`config.mk`:
```
export PLATFORM = ihp-sg13g2
export DESIGN_NAME = clock_ctrl_12h
export DESIGN_NICKNAME = d
export VERILOG_FILES = /design/src/rtl/clock_pkg.sv /design/src/rtl/tick_prescaler.sv /design/src/rtl/clock_ctrl_12h.sv
export SDC_FILE = /design/constraint.sdc
export NUM_CORES = 1
export LEC_CHECK = 0
export ABC_AREA = 1
export BUFFER_PORTS_ARGS = -buffer_cell sg13g2_buf_2
export CAP_MARGIN = 20
export CORE_MARGIN = 20
export CORE_UTILIZATION = 56
export CTS_CLUSTER_SIZE = 7
export DETAILED_ROUTE_END_ITERATION = 12
export PLACE_DENSITY_LB_ADDON = 0.08
export SYNTH_ARGS = -nofsm -noshare
export SYNTH_HDL_FRONTEND = slang
export SYNTH_SLANG_ARGS = --single-unit
export TNS_END_PERCENT = 30
```
`constraint.sdc`:
```
create_clock -name clk -period 2.05 [get_ports clk]
set_input_delay 0.41 -clock clk [delete_from_list [all_inputs] [get_ports clk]]
set_output_delay 0.41 -clock clk [all_outputs]
set_load 0.02 [all_outputs]
```
`src/rtl/clock_pkg.sv`:
```
// Shared definitions for the 12-hour clock sequencing logic: mode encodings
// and the BCD hour value at which AM/PM flips.
package clock_pkg;

  typedef enum logic [1:0] {
    MODE_RUN     = 2'b00,
    MODE_SET_HR  = 2'b01,
    MODE_SET_MIN = 2'b10
  } mode_e;

  typedef struct packed {
    logic [3:0] tens;
    logic [3:0] ones;
  } bcd_hour_t;

  localparam bcd_hour_t HOUR_11 = '{tens: 4'd1, ones: 4'd1};

  // True when the hour counter currently shows 11, i.e. the next hour
  // increment crosses into 12 and flips AM/PM.
  function automatic logic is_hour_11(input logic [3:0] tens, input logic [3:0] ones);
    return (tens == HOUR_11.tens) && (ones == HOUR_11.ones);
  endfunction

endpackage

```
`src/rtl/tick_prescaler.sv`:
```
// Free-running divide-by-CLK_HZ prescaler. Produces a one-cycle 1 Hz tick on
// the last count and a half-second phase used for display blinking.
module tick_prescaler #(
  parameter int CLK_HZ = 50_000_000
) (
  input  logic clk,
  input  logic rst,
  input  logic clr,
  output logic tick,
  output logic phase
);

  localparam int              W    = (CLK_HZ > 1) ? $clog2(CLK_HZ) : 1;
  localparam logic [W-1:0]    LAST = W'(CLK_HZ - 1);
  localparam logic [W-1:0]    HALF = W'(CLK_HZ / 2);

  logic [W-1:0] count;

  // Count 0..CLK_HZ-1 and wrap; clr restarts a full second from zero.
  always_ff @(posedge clk) begin
    // NOTE: registered state uses non-blocking assignments so every flop
    // samples the pre-edge values regardless of statement order.
    if (rst || clr) begin
      count <= '0;
    end else if (count == LAST) begin
      count <= '0;
    end else begin
      count <= count + W'(1);
    end
  end

  assign tick  = (count == LAST);
  assign phase = (count < HALF);

endmodule

```
`src/rtl/clock_ctrl_12h.sv`:
```
// Sequencing controller for the 12-hour clock: owns the 1 Hz prescaler, the
// RUN/SET_HR/SET_MIN mode FSM, counter enable chaining, AM/PM and blinking.
module clock_ctrl_12h #(
  parameter int CLK_HZ = 50_000_000
) (
  input  logic       clk,
  input  logic       rst,
  input  logic       btn_mode,
  input  logic       btn_inc,
  input  logic       sec_carry,
  input  logic       min_carry,
  input  logic [3:0] hr_tens,
  input  logic [3:0] hr_ones,
  output logic       sec_en,
  output logic       sec_clr,
  output logic       min_en,
  output logic       hour_en,
  output logic       pm,
  output logic [1:0] mode,
  output logic       blink_hr,
  output logic       blink_min
);

  import clock_pkg::*;

  mode_e state;
  logic  tick;
  logic  phase;
  logic  exit_set;

  // Leaving SET_MIN restarts the second: seconds clear and prescaler restart
  // happen together in the cycle after the button press.
  assign exit_set = (state == MODE_SET_MIN) && btn_mode;

  tick_prescaler #(
    .CLK_HZ(CLK_HZ)
  ) u_prescaler (
    .clk  (clk),
    .rst  (rst),
    .clr  (sec_clr),
    .tick (tick),
    .phase(phase)
  );

  // Mode FSM with the registered seconds-clear pulse on exit to RUN.
  always_ff @(posedge clk) begin
    if (rst) begin
      state   <= MODE_RUN;
      sec_clr <= 1'b0;
    end else begin
      sec_clr <= exit_set;
      if (btn_mode) begin
        case (state)
          MODE_RUN:    state <= MODE_SET_HR;
          MODE_SET_HR: state <= MODE_SET_MIN;
          default:     state <= MODE_RUN;
        endcase
      end
    end
  end

  // Counter enables; combinational so carries ripple within one cycle.
  // A mode press in the same cycle as an increment suppresses the increment.
  always_comb begin
    // NOTE: every output gets a default first so no path leaves it unassigned,
    // which would otherwise infer a latch.
    sec_en  = 1'b0;
    min_en  = 1'b0;
    hour_en = 1'b0;
    case (state)
      MODE_RUN: begin
        sec_en  = tick;
        min_en  = sec_carry;
        hour_en = min_carry;
      end
      MODE_SET_HR:  hour_en = btn_inc && !btn_mode;
      MODE_SET_MIN: min_en  = btn_inc && !btn_mode;
      default: ;
    endcase
  end

  // AM/PM flips when the hour advances from 11 to 12, in RUN or SET_HR.
  always_ff @(posedge clk) begin
    if (rst) begin
      pm <= 1'b0;
    end else if (hour_en && is_hour_11(hr_tens, hr_ones)) begin
      pm <= ~pm;
    end
  end

  assign mode      = state;
  assign blink_hr  = (state == MODE_SET_HR)  && phase;
  assign blink_min = (state == MODE_SET_MIN) && phase;

endmodule

```
---- Word-level counts from Yosys, hierarchy flattened ----
Index checks and enable logic that the tools add are counted.
storage, ports and cells
  output and inout bits ................... 9
  latch bits .............................. 0
  memory bits (writable) .................. 0
  word-level logic and storage cells ...... 26
  input port bits ......................... 14
  ROM bits ................................ 0
  memories ................................ 0
  bits in registers ....................... 30
operators by class
  muxes and demuxes ....................... 4
  equality and inequality tests ........... 5
  multiply operators ...................... 0
  reduce and logical (&&, ||, !) cells .... 10
  divide/modulo/power cells ............... 0
  $add $sub $neg .......................... 1
  shift operators ......................... 0
  order comparisons ....................... 1
  bitwise logic cells ..................... 1
operators by type and width
  cell                                                           number
  adder 26 x 1 -> 26 bit (second input constant)                 1
  == test 26 bit (second input constant)                         1
  less-than comparator 26 x 25 -> 1 bit (second input constant)  1
  == test 4 x 1 -> 1 bit (second input constant)                 2
  logical AND 1 bit                                              6
  case mux 1 bit (2 select lines)                                2
  case mux 2 bit (2 select lines)                                1
  == test 2 x 1 -> 1 bit (second input constant)                 1
  == test 2 bit (second input constant)                          1
  zero test 2 bit                                                1
  OR reduction 2 bit                                             1
  zero test 1 bit                                                1
  logical OR 1 bit                                               1
  2-to-1 mux 1 bit                                               1
  inverter 1 bit                                                 1

---- Logic depth before layout (Yosys ltp) ----
Gate-level depths: netlist of the first run.
  word-level depth ........................ 4
  mapped depth ............................ 11
  gate-level depth less buffers ........... 11

---- By module ----
Synthesis of the first run repeated with hierarchy kept, for this count alone.
second synthesis, totals
  cell total of the unflattened synthesis .. 194
  area total of the unflattened synthesis .. 2857.7 um2
by module, submodules not included
  module          times used  cells an instance  area each (um2)  seq. area each (um2)
  tick_prescaler  1           151                2318.8           1273.7
  clock_ctrl_12h  1           43                 538.9            196.0

---- Worst setup path before layout of the first run ----
Ideal clock, no wire load.
  path type ............................... register to register
  start point ............................. register u_prescaler.count[0]
  end point ............................... register u_prescaler.count[25]
  setup time .............................. 0.119 ns
  cell stages (with the launch flop) ...... 10
  clock period less this slack ............ 1.530 ns
  buffers on the path ..................... 0
  arrival time ............................ 1.411 ns
  slack ................................... 0.520 ns
  required time ........................... 1.931 ns
  cell sequence ........................... dfrbpq_1 > nand2_2 > nor3_2 > nand4_1 > nor3_2 > nand4_1 > nor3_2 > nand3_1 > nand2_1 > nor2b_2
on the way
  word-level cells in the longest chain between the ends .. 2
  elaborated cells on any way between the ends .. 3
  those cells by class .................... add/sub: 1; eq/ne: 1; reduce/logical: 1
ends and longest elaborated chain
  element                                                         line                  text
  start, declared                                                 tick_prescaler.sv:17  logic [W-1:0] count;
  start signal, assigned                                          tick_prescaler.sv:28  count <= count + W'(1);
  branches (longest 2 deep; another with adder 26 x 1 -> 26 bit)  n/a
Several ways; the timed one is not identified.
A chain may end at the register's enable or synchronous reset.

---- Worst setup path after layout of the first run ----
  start point ............................. register u_prescaler.count[19]
  end point ............................... output port blink_min
on the way
  word-level cells in the longest chain between the ends .. 2
ends and longest elaborated chain
  element                                line                  text
  less-than comparator 26 x 25 -> 1 bit  tick_prescaler.sv:33  assign phase = (count < HALF);
  logical AND 1 bit                      clock_ctrl_12h.sv:93  assign blink_min = (state == MODE_SET_MIN) && phase;
  end, declared                          clock_ctrl_12h.sv:21  output logic blink_min
Every way passes these cells.

==> impl_results.md, run 1 <==
- Pin count of the biggest net entering global routing: 9
- Clk root buf: buf_4
- Worst Hold Slack: 279 ps
- Main synth FF type: dfrbpq_1
- Initial antenna violation count: 0
- # DRC: 0
- Total track usage: 5.60%
- Slew @ Worst Pin: 334 ps
- Worst r2r src: u_prescaler.count[1]
- Crit path capture type: output port
- FF-to-FF End: u_prescaler.count[21]
- Slowest stage delay, CP: 220 ps
- Vias in the first global route: 1321
- Sw frac: 14.6%
- Tmin final: 1700 ps
- Worst path most repeated cell: nor2_1
- Clk slew on worst S/H paths: 30 ps
- Die height: 110 um
- Yosys reg bits: 30
- First-pass GRT wire length: 7380 um
- Iteration-0 DRC Markers: 39
- Area grow syn2layout: 21.5%
- Outcome: completed
- Total CTS buffers: 9
- Critical path class: flip-flop to output port
- CP max stage cell: nor3_1
- Worst r2r path cells: 11
- Hold endpoint: u_prescaler.count[0]
- R2R Setup Slk: 360 ps
- RSZ-0062 raised after global routing: no
- Register area: 1470 um^2
- Die area: 12100 um^2
- Layout Nets: 264
- Synth Instances: 184
- Die Wd: 110 um
- Post-DP Area: 3160 um^2
- Yosys warning count: 1
- Setup Fix Bufs, Post-CTS: 0
- WP data arrival: 1290 ps
- F_max: 0.587 GHz
- Post-Layout Inst Area: 3320 um^2
- Internal Power: 982 uW
- Min-Delay Path Class: flip-flop to flip-flop
- Post-DRT Antenna Nets: 0
- Number of I/O pins: 23
- Switch Pwr: 168 uW
- Post-DP HPWL: 3680 um
- Worst path required time: 1640 ps
- Fin. max-slew vios: 0
- Library cells used by synthesis: 22
- Grt ovf: 0
- CP startpoint kind: flip-flop
- CP cell instances: nand2_1 -> nor3_1 -> nand2_1 -> nor2_1 -> nor2_1 -> o21ai_1 -> nor2_1 -> buf_2
- Share of layout cells above drive strength 1: 18.0%
- Clock Power Share: 25.4%
- Placement Setup Slack: 230 ps
- FP Rows: 17
- Resized Gates After CTS: 0
- VDD IR max: 4.50 mV
- Avg Vias per Cell: 5.20
- Final Setup Violations: 0
- Vias: 1301
- Period utilisation layout: 83.0%
- Max Cap Viol: 0
- Pleak: 83.2 nW
- WL per Instance: 18.3 um
- Initial Util: 61.2%
- Clock Path Buffers: 2
- Placeable Area: 4470 um^2
- CP max FO: 4
- PortBufs: 22
- CTS hold repair buffers: 0
- Worst-Skew Late Latency: 210 ps
- WHS Path Cells: 1
- Pwr dens: 346 nW/um^2
- Clock Skew: 3.20 ps
- WL final: 4580 um
- Final setup margin: 348 ps
- Relative slew margins: 86.7%
- Synthesized area per cell: 14.9 um^2
- Sequential share of the synthesized area: 53.7%
- Number of fill cells: 225
- Tap cells: 0
- ANT cells: 0
- H-tree levels: 3
- DR pass1 iterations: 4
- CTS tree: done
- Gpl congestion: 0.583
- Multi-input combinational cell area: 1100 um^2
- Sequential share of power: 69.9%
- Hold Startpoint: u_prescaler.count[0]
- CTS Sinks: 30
- Max-fanout violation count: 0
- Comb pwr share: 4.7%
- Final Hold Vio Count: 0
- Synthesized cell area: 2740 um^2
- Fin Setup TNS: 0 ps
==> per-stage QoR <==
| stage | utilization, % | std cells | power [mW] |
|---|---|---|---|
| 6_report | 74.3 | 250 | 1.15 |
| 5_1_grt | 74.3 | 250 | 1.19 |
| 4_1_cts | 73.8 | 248 | 1.16 |
| 3_5_place_dp | 70.7 | 237 | 0.865 |
| 3_3_place_gp | 70.7 | 237 | 0.863 |
| 2_1_floorplan | - | 213 | 0.842 |
==> layout make-up <==
class	instances	share of cell area [%]
tie cells	30	6.55
inverters	27	4.48
repair buffers	28	7.53
multi-input cells	124	33.0
clock buffers	9	3.93
clock inverters	2	0.328
flip-flops and latches	30	44.2
==> power groups by stage <==
stage / logic [mW] / registers (mW) / clock network (mW)
2_1_floorplan: 0.0285 / 0.813 / 0
3_3_place_gp: 0.0516 / 0.812 / 0
3_5_place_dp: 0.0528 / 0.812 / 0
4_1_cts: 0.0536 / 0.804 / 0.302
5_1_grt: 0.0605 / 0.804 / 0.327
6_report: 0.0544 / 0.804 / 0.292
==> how the worst max path moves through the flow <==
| stage | start | to | slack, ps | cells after the start |
|---|---|---|---|---|
| after detailed placement | u_prescaler.count[0] | u_prescaler.count[20] | 230 | 10 |
| after global placement | u_prescaler.count[0] | u_prescaler.count[25] | 340 | 9 |
| after CTS | u_prescaler.count[0] | u_prescaler.count[20] | 220 | 10 |
| after floorplan | u_prescaler.count[0] | u_prescaler.count[25] | 520 | 9 |
| final | u_prescaler.count[19] | blink_min | 350 | 8 |
| after global routing | u_prescaler.count[1] | u_prescaler.count[21] | 160 | 11 |
==> state kept, by name, indices dropped and copies added (netlist names) <==
name               flops
pm                     1
u_prescaler.count     26
mode                   2
sec_clr                1
==> worst max-delay path, delay by kind of cell (launching register included) <==
family	cells	cell delay, ps
simple gates	6	630
flops	1	200
buf+inv	1	100
compound gates	1	130
==> Yosys cell counts, types with 3 or more instances <==
| library cell | instances | area (um^2) |
|---|---|---|
| nor3_1 | 24 | 218 |
| dfrbpq_1 | 30 | 1470 |
| inv_1 | 26 | 142 |
| a21oi_1 | 6 | 54.4 |
| nor2_1 | 37 | 269 |
| nand4_1 | 4 | 43.5 |
| nand3_1 | 4 | 36.3 |
| nor3_2 | 4 | 65.3 |
| nand2_1 | 18 | 131 |
| o21ai_1 | 10 | 90.7 |
| nor4_1 | 3 | 32.7 |
==> kinds of logic after synthesis <==
family | count (synthesis) | share of synthesized area [%]
AOI/OAI and AO/OA | 16 | 5.31
buffers and inverters | 29 | 5.97
DFF | 30 | 53.7
other | 1 | 0.265
and+or+nand+nor | 108 | 34.7
==> cells in the final DEF (no fill, tap or decap), types with 3 or more instances in the layout <==
cell type  netlist  final
a21oi_1          6      6
buf_1            2      5
buf_2            0     22
buf_4            0     10
dfrbpq_1        30     30
inv_1           26     28
nand2_1         18     18
nand3_1          4      4
nand4_1          4      4
nor2_1          37     37
nor3_1          24     24
nor3_2           4      4
nor4_1           3      3
o21ai_1         10     10
tiehi            1     30
==> layer usage <==
layer	global-route usage, %	vias to the layer above	wire [um]
Metal1	-	720	-
Metal3	8.89	28	2040
Metal5	0	-	0
Metal4	0	0	135
Metal2	14.2	553	2410
(Power assumes the default switching activity.)
==> run 2, diff against run 1 <==
--- a/config.mk
+++ b/config.mk
@@ -5,11 +5,11 @@
 export SDC_FILE = /design/constraint.sdc
 export NUM_CORES = 1
 export LEC_CHECK = 0
-export ABC_AREA = 1
+export ABC_AREA = 0
 export BUFFER_PORTS_ARGS = -buffer_cell sg13g2_buf_2
 export CAP_MARGIN = 20
 export CORE_MARGIN = 20
-export CORE_UTILIZATION = 56
+export CORE_UTILIZATION = 57
 export CTS_CLUSTER_SIZE = 7
 export DETAILED_ROUTE_END_ITERATION = 12
 export PLACE_DENSITY_LB_ADDON = 0.08
==> constraint.sdc (replaced) <==
create_clock -name clk -period 1.6 [get_ports clk]
set_input_delay 0.32 -clock clk [delete_from_list [all_inputs] [get_ports clk]]
set_output_delay 0.32 -clock clk [all_outputs]
set_load 0.02 [all_outputs]
==> run 2 against run 1 <==
  * Global-route usage increased by 0.53 points
  * Routed wire length increased by 13%
  * Total power increased by 31%
  * Via count increased by 7.7%
  * First-iteration DRC count increased by 67%
  * Register-to-register slack got worse by 270 ps
  * Critical path depth decreased by 3
  * Design area increased by 8.7%
  * Sequential share of layout area decreased by 3.4 points
  * Core utilization decreased by 1.1 points
  * Synthesized cell count increased by 2.2%
  * Clock skew increased by 3.9 ps
  * Critical endpoint is now sec_en
==> impl_results.md, run 2 <==
- Outcome: completed
- DR WL Metal3: 1970 um
- ANT cells: 0
- Post-DRT Antenna Nets: 0
- Tap cells: 0
- PortBufs: 22
- Layout Nets: 269
- H-tree levels: 3
- Synth Instances: 188
- Die area: 12800 um^2
- Relative slew margins: 89.4%
- Slew @ Worst Pin: 267 ps
- CTS Sinks: 30
- Register area: 1470 um^2
- Crit path capture type: output port
- Period utilisation layout: 96.4%
- Max-fanout violation count: 0
- Vias in the first global route: 1352
- Tmin final: 1540 ps
- Placeable Area: 4930 um^2
- Pin count of the biggest net entering global routing: 9
- Post-synthesis mux area share: 0%
- Area share of and/or/nand/nor cells after synthesis: 31.2%
- Synthesized cell area: 3040 um^2
- RSZ-0062 raised after global routing: yes
- Top-count cell post-synth: dfrbpq_1
- Worst Hold Slack: 260 ps
- F_max: 0.648 GHz
- Number of fill cells: 242
- First-pass GRT wire length: 8240 um
- Sequential share of the synthesized area: 48.4%
- Number of I/O pins: 23
- Library cells used by synthesis: 28
- DR WL Metal4: 210 um
- Grt ovf: 0
- Clock Skew: 7.15 ps
- Max reg flops: 26
- Share of layout cells above drive strength 1: 15.7%
- Critical path class: flip-flop to output port
- Yosys reg bits: 30
- CTS tree: done
- Gpl congestion: 0.458
- Vias: 1401
- Post-DP HPWL: 4030 um
- Min-Delay Path Class: input port to flip-flop
- WP data arrival: 1220 ps
- Synthesized area per cell: 16.1 um^2
- Final Hold Vio Count: 0
- Pleak: 94.0 nW
- Worst path required time: 1280 ps
- Final Setup Violations: 0
- Initial Util: 61.6%
- Commonest non-fill, non-tap cell in the layout: tiehi
- Post-synth top area cell: dfrbpq_1
- Clock Path Buffers: 2
- Top sig layer: Metal4
- Most frequent cells after synthesis: dfrbpq_1 (30), nor2_1 (26), nand2_1 (16), a21oi_1 (14), xnor2_1 (13)
- WL final: 5170 um
- Xor-xnor portion of the synthesized cell area: 9.56%
- Yosys warning count: 1
- Dominant cells by area after synthesis: dfrbpq_1 (48%), nor2_1 (6.2%), xnor2_1 (6.2%), a21oi_1 (4.2%), nand2_1 (3.8%)
- Pwr dens: 418 nW/um^2
- Fin. max-slew vios: 0
- Total CTS buffers: 9
- Largest Register: u_prescaler.count
- Die height: 113 um
- Max Cap Viol: 0
- CP startpoint kind: flip-flop
- Area share of the largest cell type after synthesis: 48.4%
- FP Rows: 18
- Avg Vias per Cell: 5.49
- Die Wd: 113 um
- WL per Instance: 20.3 um
- Area grow syn2layout: 19.0%
- # DRC: 0
- Main synth FF type: dfrbpq_1
- Layout Utilization: 73.3%
- Iteration-0 DRC Markers: 65
- VDD IR max: 5.13 mV
- Most frequent cells in the layout: tiehi (30), dfrbpq_1 (28), nor2_1 (26)
- Multi-input combinational cell area: 1440 um^2
- Total track usage: 6.13%
- Initial antenna violation count: 0
- Worst-Skew Late Latency: 220 ps
- Clk slew on worst S/H paths: 40 ps
- CP max FO: 7
- Clk root buf: buf_4
- Compound-Gate Fraction of Synth Area: 5.86%
- DR pass1 iterations: 4
- WL Metal2: 2980 um
- Combinational family with the most area after synthesis: simple AND/OR/NAND/NOR gates
[run 2: logic make-up after synthesis]
| group | Yosys count |
|---|---|
| AOI/OAI and AO/OA | 19 |
| xor gates and xnor gates | 20 |
| buffers and inverters | 16 |
| DFF | 30 |
| other | 1 |
| and+or+nand+nor | 102 |
[run 2: metrics by stage]
stage / setup TNS, ps / instance area [um^2] / total power [mW] / setup slack [ps] / cells
after CTS: 0 / 3580 / 1.52 / 22.0 / 253
after global routing: -48.5 / 3610 / 1.57 / -31.7 / 255
after floorplan: 0 / 3250 / 1.11 / 194 / 217
after global placement: 0 / 3430 / 1.13 / 180 / 242
after detailed placement: 0 / 3430 / 1.14 / 121 / 242
final: 0 / 3610 / 1.51 / 56.9 / 255
[run 2: path summary, 6_finish.rpt]
check | startpoint | endpoint | depth (start not counted) | slack, ps
max | u_prescaler.count[7] | sec_en | 5 | 60
min | rst | mode[0] | 2 | 260
min reg2reg | u_prescaler.count[0] | u_prescaler.count[0] | 1 | 320
max reg2reg | u_prescaler.count[0] | u_prescaler.count[21] | 7 | 90
[run 2: per-layer routing]
layer / vias to the layer above / track usage, %
Metal1: 779 / -
Metal4: 0 / 0
Metal5: - / 0
Metal3: 40 / 8.25
Metal2: 582 / 17.5
[run 2: what timing repair did]
action / CTS / global route
pin swaps: 2 / 3
setup endpoints to repair: 1 / 9
hold buffers: 0 / 0
setup buffers: 0 / 2
endpoints found under the hold margin: 0 / 0
resized for setup: 1 / 4
[run 2: critical path, cell delays in order, from the launching register on]
cell	delay, ps
dfrbpq_2	220
nor4_2	190
nand4_1	120
or4_1	240
nor4_2	100
buf_2	140
[run 2: power breakdown]
| part | switching [mW] | internal [mW] |
|---|---|---|
| clock network | 0.173 | 0.209 |
| registers | 0.0135 | 1.04 |
| logic | 0.0449 | 0.0326 |
[run 2: final cells by class]
cell class | count | area share, %
inverter | 7 | 1.05
timing repair buffer | 36 | 8.44
clock inverter | 2 | 0.301
clock buffer | 9 | 3.62
tie | 30 | 6.03
sequential | 30 | 40.8
multi-input combinational | 141 | 39.8
==> run 3, diff against run 2 <==
--- a/config.mk
+++ b/config.mk
@@ -10,7 +10,7 @@
 export CAP_MARGIN = 20
 export CORE_MARGIN = 20
 export CORE_UTILIZATION = 57
-export CTS_CLUSTER_SIZE = 7
+export CTS_CLUSTER_SIZE = 4
 export DETAILED_ROUTE_END_ITERATION = 12
 export PLACE_DENSITY_LB_ADDON = 0.08
 export SYNTH_ARGS = -nofsm -noshare
==> constraint.sdc (replaced) <==
create_clock -name clk -period 1.75 [get_ports clk]
set_input_delay 0.35 -clock clk [delete_from_list [all_inputs] [get_ports clk]]
set_output_delay 0.35 -clock clk [all_outputs]
set_load 0.02 [all_outputs]
==> run 3 against run 2 <==
  * Combinational power shrank 9.7%
  * Core utilization grew 0.85 points
  * Die area is the same
  * Sequential cell count is the same
  * Via count grew 8.4%
  * Routed wire length grew 7.0%
  * Largest cell class unchanged
==> impl_results.md, run 3 (same netlist as run 2, synthesis figures left out) <==
- DR WL Metal4: 230 um
- Clock Skew: 5.40 ps
- Avg Vias per Cell: 5.80
- Final setup margin: 103 ps
- Tap cells: 0
- Max Cap Viol: 0
- Die height: 113 um
- WL final: 5520 um
- CP max FO: 6
- ANT cells: 0
- Fin Setup TNS: 0 ps
- DR WL Metal3: 2050 um
- CP startpoint kind: flip-flop
- Sw frac: 15.4%
- Initial Util: 61.6%
- Final Hold Vio Count: 0
- Vias: 1519
- Relative slew margins: 88.1%
- Post-DP Area: 3440 um^2
- PortBufs: 22
- CTS tree: done
- Switch Pwr: 213 uW
- Initial antenna violation count: 0
- Worst-Skew Late Latency: 210 ps
- Critical path class: flip-flop to output port
- Total CTS buffers: 9
- Outcome: completed
- Max reg flops: 26
- Total track usage: 6.27%
- Post-DP HPWL: 4140 um
- Pin count of the biggest net entering global routing: 9
- Layout Nets: 276
- Area grow syn2layout: 20.4%
- Number of I/O pins: 23
- WL per Instance: 21.1 um
- DR pass1 iterations: 4
- Pwr dens: 378 nW/um^2
- WL Metal2: 3240 um
- Grt ovf: 0
- Layout Utilization: 74.1%
- Iteration-0 DRC Markers: 98
- H-tree levels: 3
- FP Rows: 18
- Placeable Area: 4930 um^2
- F_max: 0.607 GHz
- Crit path capture type: output port
- Clk root buf: buf_4
- Worst Hold Slack: 296 ps
- Vias in the first global route: 1377
- Clock Power Share: 25.3%
- Share of layout cells above drive strength 1: 14.1%
- # DRC: 0
- Worst path required time: 1400 ps
- Clk slew on worst S/H paths: 40 ps
- Tmin final: 1650 ps
- Post-Layout Inst Area: 3650 um^2
- Sequential share of power: 69.6%
- First-pass GRT wire length: 8650 um
- RSZ-0062 raised after global routing: no
- Clock Path Buffers: 2
- Period utilisation layout: 94.1%
- Pleak: 96.2 nW
- Most frequent cells in the layout: dfrbpq_1 (30), tiehi (30), nor2_1 (26)
- Post-DRT Antenna Nets: 0
- Largest Register: u_prescaler.count
- Internal Power: 1.17 mW
- Min-Delay Path Class: input port to flip-flop
- Comb pwr share: 5.1%
- Fin. max-slew vios: 0
- Slew @ Worst Pin: 299 ps
- Gpl congestion: 0.458
- WP data arrival: 1300 ps
- Placement Setup Slack: 205 ps
- Die Wd: 113 um
- Die area: 12800 um^2
- CTS Sinks: 30
- VDD IR max: 4.06 mV
- Final Setup Violations: 0
- Max-fanout violation count: 0
[run 3: cell count changes in the layout (fill, tap and decap cells not counted)]
cell,previous run,this run
buf_1,12,19
buf_2,24,23
buf_4,9,10
dfrbpq_1,28,30
dfrbpq_2,2,0
nor4_1,7,8
nor4_2,3,2
[run 3: what timing repair did]
item / 4_1_cts / 5_1_grt
setup endpoints to repair: 1 / 1
hold buffers: 0 / 0
gates resized for setup: 0 / 1
setup buffers: 0 / 8
pin swaps: 2 / 2
[run 3: final timing paths]
check                       startpoint               endpoint  slack, ps  depth (start not counted)
setup / recovery  u_prescaler.count[8]                 sec_en        100                          5
hold / removal                     rst                mode[1]        300                          2
setup reg to reg  u_prescaler.count[8]  u_prescaler.count[21]        270                          7
hold reg to reg   u_prescaler.count[0]   u_prescaler.count[0]        320                          1
[run 3: critical path: stages, from the launching register on]
cell      delay (ps)
dfrbpq_1         230
nor4_2           180
nand4_1          130
or4_1            300
nor4_2           110
buf_2            130
[run 3: metrics by stage]
stage               cells  power (mW)
finish                262        1.38
global route          262        1.43
CTS                   254        1.39
detailed placement    243        1.04
floorplan             217        1.01
global placement      243        1.04
[run 3: cell type report]
cell class	count	area, um^2
flip-flops and latches	30	1470
clock inverters	2	10.9
fillers	224	1280
repair buffers	43	361
tie cells	30	218
multi-input cells	141	1430
clock buffers	9	131
inverters	7	38.1
[run 3: power by group through the flow]
| stage | clock network [mW] | registers, mW | logic [mW] |
|---|---|---|---|
| after detailed placement | 0 | 0.971 | 0.0687 |
| after floorplan | 0 | 0.971 | 0.0397 |
| after global routing | 0.392 | 0.963 | 0.0793 |
| after CTS | 0.359 | 0.961 | 0.0693 |
| final | 0.350 | 0.962 | 0.0700 |
| after global placement | 0 | 0.970 | 0.0661 |
[run 3: per-layer routing]
metal   global-route usage (%)  share of wire (%)  vias up
Metal1                       -                  -      792
Metal2                    17.9                 59      679
Metal3                    8.42                 37       48
Metal4                       0                4.2        0
Metal5                       0                  0        -
